File: src/rtl/ram_burst_master.sv
// ram_burst_master: burst initiator for the single-port microinstruction RAM.
// Turns a burst command plus write/read valid-ready streams into RAM strobes.
// Read data passes through a 3-entry response FIFO. Its occupancy plus the
// single outstanding RAM read are limited by a credit rule, so the FIFO never
// overflows.
// Optional build macro: RAM_MASTER_BOUNDARY_ERR_EN. When it is defined, bursts
// that would run past the top of the RAM are accepted and then dropped with an
// err pulse. When it is undefined, bursts wrap to address 0.
module ram_burst_master #(
    parameter int RAM_WIDTH = 16,
    parameter int ADDR_SIZE = 10,
    parameter int RAM_DEPTH = 1024,
    parameter int LEN_SIZE  = 4
) (
    input  logic                 clk,
    input  logic                 rst_n,
    input  logic                 cmd_valid,
    output logic                 cmd_ready,
    input  logic                 cmd_we,
    input  logic [ADDR_SIZE-1:0] cmd_addr,
    input  logic [LEN_SIZE-1:0]  cmd_len,
    input  logic                 wdata_valid,
    output logic                 wdata_ready,
    input  logic [RAM_WIDTH-1:0] wdata,
    output logic                 rdata_valid,
    input  logic                 rdata_ready,
    output logic [RAM_WIDTH-1:0] rdata,
    output logic                 rdata_last,
    output logic                 busy,
    output logic                 err,
    output logic                 ram_wr_enb,
    output logic                 ram_rd_enb,
    output logic [ADDR_SIZE-1:0] ram_addr,
    output logic [RAM_WIDTH-1:0] ram_data_in,
    input  logic [RAM_WIDTH-1:0] ram_data_out
);

    localparam int FIFO_DEPTH = 3;
    localparam int AW1        = ADDR_SIZE + 1;

    typedef enum logic [1:0] {
        ST_IDLE  = 2'd0,
        ST_WRITE = 2'd1,
        ST_READ  = 2'd2
    } state_e;

    state_e                state_q, state_d;
    logic [ADDR_SIZE-1:0]  addr_q, addr_d, addr_inc_s;
    logic [LEN_SIZE-1:0]   remaining_q, remaining_d;
    logic [LEN_SIZE:0]     issue_left_q, issue_left_d;
    logic                  inflight_q, inflight_d;
    logic                  inflight_last_q, inflight_last_d;
    logic                  err_q, err_d;

    logic [RAM_WIDTH-1:0]  fifo_data_q [FIFO_DEPTH];
    logic                  fifo_last_q [FIFO_DEPTH];
    logic [1:0]            wr_ptr_q, wr_ptr_d;
    logic [1:0]            rd_ptr_q, rd_ptr_d;
    logic [1:0]            count_q, count_d;

    logic                  cmd_fire_s;
    logic                  range_err_s;
    logic                  push_s;
    logic                  pop_s;
    logic                  issue_s;
    logic                  wbeat_s;
    logic                  fifo_nempty_s;
    logic                  head_last_s;

    // Advance a FIFO pointer around the three slots.
    function automatic logic [1:0] ptr_next(input logic [1:0] p);
        ptr_next = (p == 2'd2) ? 2'd0 : (p + 2'd1);
    endfunction

`ifdef RAM_MASTER_BOUNDARY_ERR_EN
    // Reject a burst whose last beat would lie beyond the final RAM word.
    assign range_err_s = (({1'b0, cmd_addr} + AW1'(cmd_len)) > AW1'(RAM_DEPTH - 1));
`else
    assign range_err_s = 1'b0;
`endif

    assign cmd_fire_s    = (state_q == ST_IDLE) && cmd_valid;
    assign wbeat_s       = (state_q == ST_WRITE) && wdata_valid;
    assign fifo_nempty_s = (count_q != 2'd0);
    assign pop_s         = fifo_nempty_s && rdata_ready;
    assign push_s        = inflight_q;
    assign head_last_s   = fifo_last_q[rd_ptr_q];
    // Credits: the buffered beats plus the one read in flight must leave room
    // for the read issued now.
    assign issue_s       = (state_q == ST_READ) && (issue_left_q != '0) &&
                           (({1'b0, count_q} + {2'b00, inflight_q}) < 3'd3);
    assign addr_inc_s    = (addr_q == ADDR_SIZE'(RAM_DEPTH - 1)) ? {ADDR_SIZE{1'b0}}
                                                                 : (addr_q + ADDR_SIZE'(1));

    // Burst sequencing: the next state, the address, and the beat counters.
    always_comb begin
        state_d         = state_q;
        addr_d          = addr_q;
        remaining_d     = remaining_q;
        issue_left_d    = issue_left_q;
        inflight_d      = issue_s;
        inflight_last_d = issue_s && (issue_left_q == (LEN_SIZE+1)'(1));
        err_d           = cmd_fire_s && range_err_s;
        case (state_q)
            ST_IDLE: begin
                if (cmd_fire_s && !range_err_s) begin
                    addr_d       = cmd_addr;
                    remaining_d  = cmd_len;
                    issue_left_d = {1'b0, cmd_len} + (LEN_SIZE+1)'(1);
                    state_d      = cmd_we ? ST_WRITE : ST_READ;
                end else begin
                    state_d = ST_IDLE;
                end
            end
            ST_WRITE: begin
                if (wdata_valid) begin
                    addr_d      = addr_inc_s;
                    remaining_d = remaining_q - LEN_SIZE'(1);
                    state_d     = (remaining_q == '0) ? ST_IDLE : ST_WRITE;
                end else begin
                    state_d = ST_WRITE;
                end
            end
            ST_READ: begin
                if (issue_s) begin
                    addr_d       = addr_inc_s;
                    issue_left_d = issue_left_q - (LEN_SIZE+1)'(1);
                end else begin
                    addr_d = addr_q;
                end
                if (pop_s && head_last_s) begin
                    state_d = ST_IDLE;
                end else begin
                    state_d = ST_READ;
                end
            end
            default: begin
                state_d = ST_IDLE;
            end
        endcase
    end

    // Sequencer registers. Reset abandons any burst immediately.
    always_ff @(posedge clk or negedge rst_n) begin
        if (!rst_n) begin
            state_q         <= ST_IDLE;
            addr_q          <= '0;
            remaining_q     <= '0;
            issue_left_q    <= '0;
            inflight_q      <= 1'b0;
            inflight_last_q <= 1'b0;
            err_q           <= 1'b0;
        end else begin
            state_q         <= state_d;
            addr_q          <= addr_d;
            remaining_q     <= remaining_d;
            issue_left_q    <= issue_left_d;
            inflight_q      <= inflight_d;
            inflight_last_q <= inflight_last_d;
            err_q           <= err_d;
        end
    end

    // Response FIFO pointers and occupancy. A push and a pop may occur together.
    always_comb begin
        wr_ptr_d = wr_ptr_q;
        rd_ptr_d = rd_ptr_q;
        count_d  = count_q;
        if (push_s) begin
            wr_ptr_d = ptr_next(wr_ptr_q);
        end else begin
            wr_ptr_d = wr_ptr_q;
        end
        if (pop_s) begin
            rd_ptr_d = ptr_next(rd_ptr_q);
        end else begin
            rd_ptr_d = rd_ptr_q;
        end
        case ({push_s, pop_s})
            2'b10:   count_d = count_q + 2'd1;
            2'b01:   count_d = count_q - 2'd1;
            default: count_d = count_q;
        endcase
    end

    // FIFO control registers. Reset empties the FIFO, which discards stale beats.
    always_ff @(posedge clk or negedge rst_n) begin
        if (!rst_n) begin
            wr_ptr_q <= 2'd0;
            rd_ptr_q <= 2'd0;
            count_q  <= 2'd0;
        end else begin
            wr_ptr_q <= wr_ptr_d;
            rd_ptr_q <= rd_ptr_d;
            count_q  <= count_d;
        end
    end

    // FIFO storage. The RAM read data is captured together with its last-beat tag.
    always_ff @(posedge clk or negedge rst_n) begin
        if (!rst_n) begin
            for (int i = 0; i < FIFO_DEPTH; i++) begin
                fifo_data_q[i] <= '0;
                fifo_last_q[i] <= 1'b0;
            end
        end else if (push_s) begin
            fifo_data_q[wr_ptr_q] <= ram_data_out;
            fifo_last_q[wr_ptr_q] <= inflight_last_q;
        end else begin
            fifo_data_q[wr_ptr_q] <= fifo_data_q[wr_ptr_q];
            fifo_last_q[wr_ptr_q] <= fifo_last_q[wr_ptr_q];
        end
    end

    assign cmd_ready   = (state_q == ST_IDLE);
    assign wdata_ready = (state_q == ST_WRITE);
    assign busy        = (state_q != ST_IDLE);
    assign err         = err_q;
    assign rdata_valid = fifo_nempty_s;
    assign rdata       = fifo_data_q[rd_ptr_q];
    assign rdata_last  = fifo_nempty_s && head_last_s;
    assign ram_wr_enb  = wbeat_s;
    assign ram_rd_enb  = issue_s;
    assign ram_addr    = addr_q;
    assign ram_data_in = wdata;

endmodule

File: config.mk
export PLATFORM = ihp-sg13g2
export DESIGN_NAME = ram_burst_master
export DESIGN_NICKNAME = d
export VERILOG_FILES = /design/src/rtl/ram_burst_master.sv
export SDC_FILE = /design/constraint.sdc
export NUM_CORES = 1
export LEC_CHECK = 0
export ABC_AREA = 0
export BUFFER_PORTS_ARGS = -buffer_cell sg13g2_buf_2
export CORE_MARGIN = 22
export CORE_UTILIZATION = 45
export DETAILED_ROUTE_END_ITERATION = 7
export GPL_TIMING_DRIVEN = 0
export HOLD_SLACK_MARGIN = 0.03
export PLACE_DENSITY = 0.73
export RECOVER_POWER = 25
export SLEW_MARGIN = 20
export SYNTH_ARGS = -nofsm -noshare
export SYNTH_HDL_FRONTEND = slang
export SYNTH_SLANG_ARGS = --single-unit
File: constraint.sdc
create_clock -name clk -period 3.3 [get_ports clk]
set_input_delay 0.33 -clock clk [delete_from_list [all_inputs] [get_ports clk]]
set_output_delay 0.33 -clock clk [all_outputs]
set_load 0.005 [all_outputs]
==> results by group, run 1 <==
Status
  • Status: finished, violations left
  • Failing checks: fanout limit

Critical path
  • Critical Path AT: approximately 1.9 ns
  • Buf/Inv on CP: 6
  • Critical setup path kind: flip-flop to primary output
  • Crit end category: primary output
  • CP Launch Type: flip-flop
  • Worst path slowest cell: nor2_1
  • Crit-path max cell delay: roughly 0.33 ns
  • Most common cell on crit path: buf_1
  • FF-to-FF setup slack: 1.55 ns
  • Delay-heaviest family, CP: buffers and inverters
  • Critical Path Fanout Max: 8
  • CP cell instances: buf_1, buf_1, inv_1, nor2_1, buf_2, buf_1, nand2_1, o21ai_1, buf_2
  • CP Data Required Time: between 2 and 3 ns

Synth
  • Post-synth cell types: 32
  • Seq/Total Area, Yosys: 53.4%
  • Syn_nets: 458
  • Post-synthesis xor/xnor area fraction: less than 1%
  • Mapped Area: ~0.0073 mm^2
  • Post-synthesis simple-gate area fraction: a little over an eighth
  • Mean Syn Cell Area: 18.1 um^2
  • Synth warnings: 1
  • Largest family of logic cells by synthesized area: simple AND/OR/NAND/NOR gates
  • Mapped Cells: approximately 410
  • Post-synthesis compound-gate area fraction: 12.8%
  • Multiplexer share of the synthesized area: about an eighth
  • FF+latch count, synth: 80

STA
  • Final min period: approximately 2.2 ns
  • Total Negative Setup Slacks: 0 ns
  • Max-fanout violation count: 1
  • Post-Route Skew: between 0.003 and 0.004 ns
  • Final Hold Vio Count: 0
  • Rel. slew slack: between 80% and 90%
  • RSZ-0062 raised after global routing: no
  • Slew Limit Fails: 0
  • # setup viols final: 0
  • Tcrit/Tclk final: between 60% and 70%
  • FMAX: 0.448 GHz
  • Slew of the pin with the lowest slew margin: 0.413 ns

CTS
  • Clock Root Buffer: buf_4
  • CTS clk-pin slew, worst paths: 0.03 ns
  • Max clock buf depth: 2
  • CTS tree: done
  • CTS Hold Bufs: 0
  • Post-CTS Setup Inserts: 0
  • Clock Latency Late Sink: 0.33 ns
  • Clock tree sinks: 80
  • Post-CTS resize count: 0
  • CTS buffer count: 17
  • CTS H-tree lvls: 4

Floorplanning
  • Die Span X: 172 um
  • IO Count: 102
  • Core Footprint: about 0.016 mm^2
  • Starting Density: a little under half
  • Height of the die: ~170 um
  • Row count: 33
  • Die area: ~0.029 mm^2
  • Tap Count: 0

Final layout
  • Share of cells above drive strength 1: approximately a fifth
  • Antenna cells: 0
  • Total Nets Final: 594
  • Util after Layout: a little under three fifths
  • # fillers: a little under 900
  • Layout area overhead: 19.0%

Placed design
  • Port bufs: 84
  • HPWL after DPL: roughly 12,000 um
  • RePlAce Congestion: between 0.5 and 0.6

Power and ir drop
  • PD cells: between 400 and 500 mW/mm^2
  • Leakage power: roughly 500 nW
  • Largest vdd supply drop: about 3.6 mV
  • Power Total: just over 4 mW

Run
  • Maxcap violations: 0

Drt
  • Antenna-violating nets left: 0
  • First-pass DRT Iterations: 6
  • Final WL: between 15,000 and 20,000 um
  • Post-route DRC: 0
  • Vias/cell: between 6 and 7
  • Routed vias: ~3,400
  • DR WL/cell: about 29 um
  • Starting DRT DRC Count: roughly 220

Global route
  • Vias in the first global route: 3,605
  • Initial antenna violation count: 0
  • Largest net degree at the start of global routing: 17
  • GRT overflow: 0
  • Tot GR Track Use: ~7.3%
  • First-pass GRT wire length: 24,000 um

Hold path
  • Worst hold path class: primary input to flip-flop
## layer usage
layer | part of all wire, % | routed length (um) | up-vias | track usage (%)
Metal1 | - | - | 1727 | -
Metal2 | 52 | 8090 | 1572 | 17.9
Metal3 | 47 | 7200 | 53 | 12.0
Metal4 | 1.2 | 182 | 0 | 0
Metal5 | 0 | 0 | - | 0
## Yosys cell counts
library cell,count,area [um^2]
dfrbpq_1,80,3920
mux2_1,53,962
o21ai_1,50,454
a21oi_1,37,336
nand2_1,35,254
buf_1,28,203
nor2b_1,19,172
inv_1,18,98.0
nand3_1,14,127
a22oi_1,9,97.6
nand2b_1,9,81.6
and2_1,8,72.6
nor2_1,7,50.8
nor3_1,7,63.5
buf_2,4,36.3
a21o_1,3,38.1
buf_8,3,70.8
nand3b_1,3,38.1
nand4_1,3,32.7
or2_1,3,27.2
or3_1,2,25.4
a221oi_1,1,14.5
and3_1,1,12.7
and4_1,1,14.5
and4_2,1,16.3
buf_16,1,45.4
buf_4,1,14.5
dlygate4sd1_1,1,14.5
nor4_1,1,10.9
tielo,1,7.26
xnor2_1,1,14.5
xor2_1,1,14.5
## worst paths after layout
kind,startpoint,endpoint,cells past startpoint
max reg2reg,inflight_q,ram_addr[4],10
max,rd_ptr_q[1],rdata[8],9
min in group asynchronous,rst_n,ram_addr[1],2
min reg2reg,ram_addr[6],ram_addr[6],2
min,cmd_we,state_q[1],2
max in group asynchronous,rst_n,wr_ptr_q[0],4
## kinds of logic (layout without fill, tap and decap cells)
logic type | after synthesis | in the layout
xor gates and xnor gates | 2 | 2
DFF | 80 | 80
buffers and inverters | 56 | 190
and+or+nand+nor | 114 | 114
other | 1 | 1
muxes | 53 | 53
AOI/OAI and AO/OA | 100 | 100
## layout make-up
cell class,instances,area (um^2),share of cell area [%]
buffer,38,385,4.41
inverter,18,98.0,1.12
multi-input combinational,269,2930,33.6
sequential,80,3920,44.9
clock buffer,17,392,4.49
tie,1,7.26,0.0831
timing repair buffer,117,1000,11.5
## through the flow
stage	instances	setup slack (ns)	area (um^2)	hold WS, ns
after CTS	540	1.06	8730	0.139
after global routing	540	0.879	8730	0.132
after detailed placement	523	1.43	8340	0.283
after global placement	490	1.66	8100	0.287
final	540	1.07	8730	0.153
after floorplan	406	2.12	7340	0.266
## layout by cell type (no fill, tap or decap), drive strengths merged, types with 7 or more instances in the layout
cell    count
nand2      35
nand2b      9
nor3        7
nand3      14
and2        8
a21oi      37
a22oi       9
dfrbpq     80
mux2       53
o21ai      50
nor2b      19
inv        18
buf       171
nor2        7
## report_power, final
group	internal, mW	switching (mW)	total (mW)
clock	0.365	0.251	0.616
combinational	0.731	0.681	1.41
sequential	1.95	0.187	2.13
## state kept, by name, summed over array words and instances (netlist names)
register,flops
issue_left_q,5
fifo_last_q,3
rd_ptr_q,2
remaining_q,4
inflight_last_q,1
state_q,2
fifo_data_q,48
inflight_q,1
wr_ptr_q,2
ram_addr,10
count_q,2
Note: power is estimated with default switching activity, not from simulation.
==> run 2: changes to the inputs <==
==> constraint.sdc (replaced) <==
create_clock -name clk -period 2.2 [get_ports clk]
set_input_delay 0.22 -clock clk [delete_from_list [all_inputs] [get_ports clk]]
set_output_delay 0.22 -clock clk [all_outputs]
set_load 0.005 [all_outputs]
==> run 2 against run 1 <==
The flow still finishes with violations (fanout limit); routed wire length increased by 0.32%; non-clock buffer count is 1 higher; clock-buffer cell count stayed put; global-route usage did not move; largest power group unchanged; core utilization is 0.13 points higher; register-to-register slack worse by 1.1 ns; sequential power rose by 50%; cell count is 0.19% higher.
==> results by group, run 2 (synthesis gave the netlist of run 1 again) <==
CTS
  • CTS tree: done
  • CTS buffer count: 17
  • Post-CTS Setup Inserts: 0
  • Max clock buf depth: 2
  • CTS clk-pin slew, worst paths: roughly 0.030 ns
  • CTS H-tree lvls: 4
  • Clock Latency Late Sink: around 0.33 ns
  • Clock tree sinks: 80
  • Clock Root Buffer: buf_4

Critical path
  • Critical Path AT: between 1.5 and 2 ns
  • Crit path to: rdata[8]
  • CP Launch Type: flip-flop
  • Critical Path Fanout Max: 8
  • Crit end category: primary output
  • Critical path origin: rd_ptr_q[1]
  • FF-to-FF setup slack: ~0.45 ns
  • R2r startpoint: inflight_q
  • CP Data Required Time: around 2 ns
  • Critical setup path kind: flip-flop to primary output
  • Reg2Reg Depth: 10
  • R2R Path End: ram_addr[4]

Drt
  • Antenna-violating nets left: 0
  • Final WL: around 16,000 um
  • First-pass DRT Iterations: 5
  • Starting DRT DRC Count: between 150 and 200
  • Post-route DRC: 0
  • DR WL/cell: around 29 um
  • Routed vias: 3,361
  • Vias/cell: slightly above 6

Final layout
  • Top reg by flops: fifo_data_q
  • Antenna cells: 0
  • Max FFs per register: 48
  • Util after Layout: between 50 and 60%
  • Design area: 0.00875 mm^2
  • Layout area overhead: 19.2%
  • Share of cells above drive strength 1: between 20% and 30%
  • Commonest non-fill, non-tap cell in the layout: buf_2
  • Reg area: just under 0.004 mm^2
  • Most frequent cells in the layout: buf_2 (87), dfrbpq_1 (80), buf_1 (62)
  • Total Nets Final: about 600
  • Area of the multi-input gates: roughly 0.0029 mm^2
  • # fillers: roughly 860

Floorplanning
  • Height of the die: 172 um
  • Core Footprint: ~0.016 mm^2
  • IO Count: roughly 100
  • Tap Count: 0
  • Starting Density: between 40% and 50%
  • Row count: 33
  • Die area: about 0.03 mm^2
  • Die Span X: roughly 170 um

Power and ir drop
  • Largest vdd supply drop: around 5.3 mV
  • Internal Power: 4.56 mW
  • Flop pwr share: about half
  • Sw Share: between 20 and 30%
  • Comb pwr share: about 34%
  • Leakage power: around 500 nW
  • Net load switching power: between 1.5 and 2 mW
  • Clock group share of total power: between 10% and 20%
  • Power Total: about 6.2 mW
  • PD cells: 713 mW/mm^2

Placed design
  • DP Area: about 0.0083 mm^2
  • HPWL after DPL: between 10,000 and 15,000 um
  • RePlAce Congestion: slightly below 0.6
  • Port bufs: between 80 and 90

Hold path
  • Hold Crit Start: ram_data_out[10]
  • Worst hold path class: primary input to flip-flop

STA
  • Final Hold Vio Count: 0
  • Post-Route Skew: between 0.003 and 0.004 ns
  • Rel. slew slack: between 80% and 90%
  • Slew Limit Fails: 0
  • Total Negative Setup Slacks: 0 ns
  • Tcrit/Tclk final: 90.0%
  • Max-fanout violation count: 1
  • # setup viols final: 0
  • RSZ-0062 raised after global routing: no
  • Final min period: 1.98 ns
  • FMAX: approximately 0.51 GHz
  • Slew of the pin with the lowest slew margin: between 0.4 and 0.5 ns

Global route
  • First-pass GRT wire length: 24,000 um
  • Vias in the first global route: 3,607
  • GRT overflow: 0
  • Initial antenna violation count: 0
  • Tot GR Track Use: 7.29%
  • Largest net degree at the start of global routing: 17

Run
  • Maxcap violations: 0

Status
  • Status: finished, violations left
  • Failing checks: fanout limit
-- run 2: changes by cell type in the layout (fill, tap and decap cells not counted) --
| cell | previous run | this run |
|---|---|---|
| dlygate4sd3_1 | 0 | 1 |
| nor2_2 | 0 | 1 |
| nor2_1 | 7 | 6 |
-- run 2: critical path, stage by stage, from the launching register on --
cell and delay [ns]:
dfrbpq_1 0.17, buf_1 0.08, buf_1 0.20, inv_1 0.13, nor2_2 0.21, buf_2 0.15
buf_1 0.20, nand2_1 0.10, o21ai_1 0.06, buf_2 0.11
-- run 2: layer usage --
metal   vias to the layer above  track usage, %  routed length [um]
Metal5                        -               0                   6
Metal4                        2               0                 225
Metal3                       57            12.0                7170
Metal2                     1571            17.9                8110
Metal1                     1731               -                   -
-- run 2: how the worst min path moves through the flow --
stage | endpoint | slack [ns] | cells past startpoint
CTS | fifo_data_q[18] | 0.08 | 2
finish | fifo_data_q[42] | 0.09 | 2
floorplan | inflight_last_q | 0.27 | 1
global route | fifo_data_q[47] | 0.07 | 2
global placement | ram_addr[3] | 0.29 | 2
detailed placement | inflight_last_q | 0.28 | 1
-- run 2: area by class of cell --
type / count / share of cell area (%)
Buffer: 38 / 4.40
Clock buffer: 17 / 4.48
Inverter: 18 / 1.12
Multi-Input combinational cell: 269 / 33.5
Sequential cell: 80 / 44.8
Tie cell: 1 / 0.0829
Timing Repair Buffer: 118 / 11.6
-- run 2: timing repair --
| action | 4_1_cts | 5_1_grt |
|---|---|---|
| endpoints found under the hold margin | 1 | 0 |
| resized for setup | 0 | 1 |
| setup endpoints to repair | 0 | 8 |
| hold buffers | 1 | 0 |
-- run 2: power by group through the flow --
| stage | Clock [mW] | Combinational [mW] | Sequential [mW] |
|---|---|---|---|
| floorplan | 0 | 1.38 | 3.13 |
| global placement | 0 | 2.00 | 3.19 |
| detailed placement | 0 | 2.12 | 3.22 |
| CTS | 0.942 | 2.13 | 3.20 |
| global route | 0.996 | 2.34 | 3.25 |
| finish | 0.920 | 2.12 | 3.20 |
-- run 2: per-stage QoR --
stage / cells / setup slack [ns] / hold slack, ns
after floorplan: 406 / 1.07 / 0.266
after global placement: 490 / 0.672 / 0.287
after detailed placement: 523 / 0.444 / 0.283
after CTS: 541 / 0.0748 / 0.0786
after global routing: 541 / 0.0380 / 0.0653
final: 541 / 0.220 / 0.0950
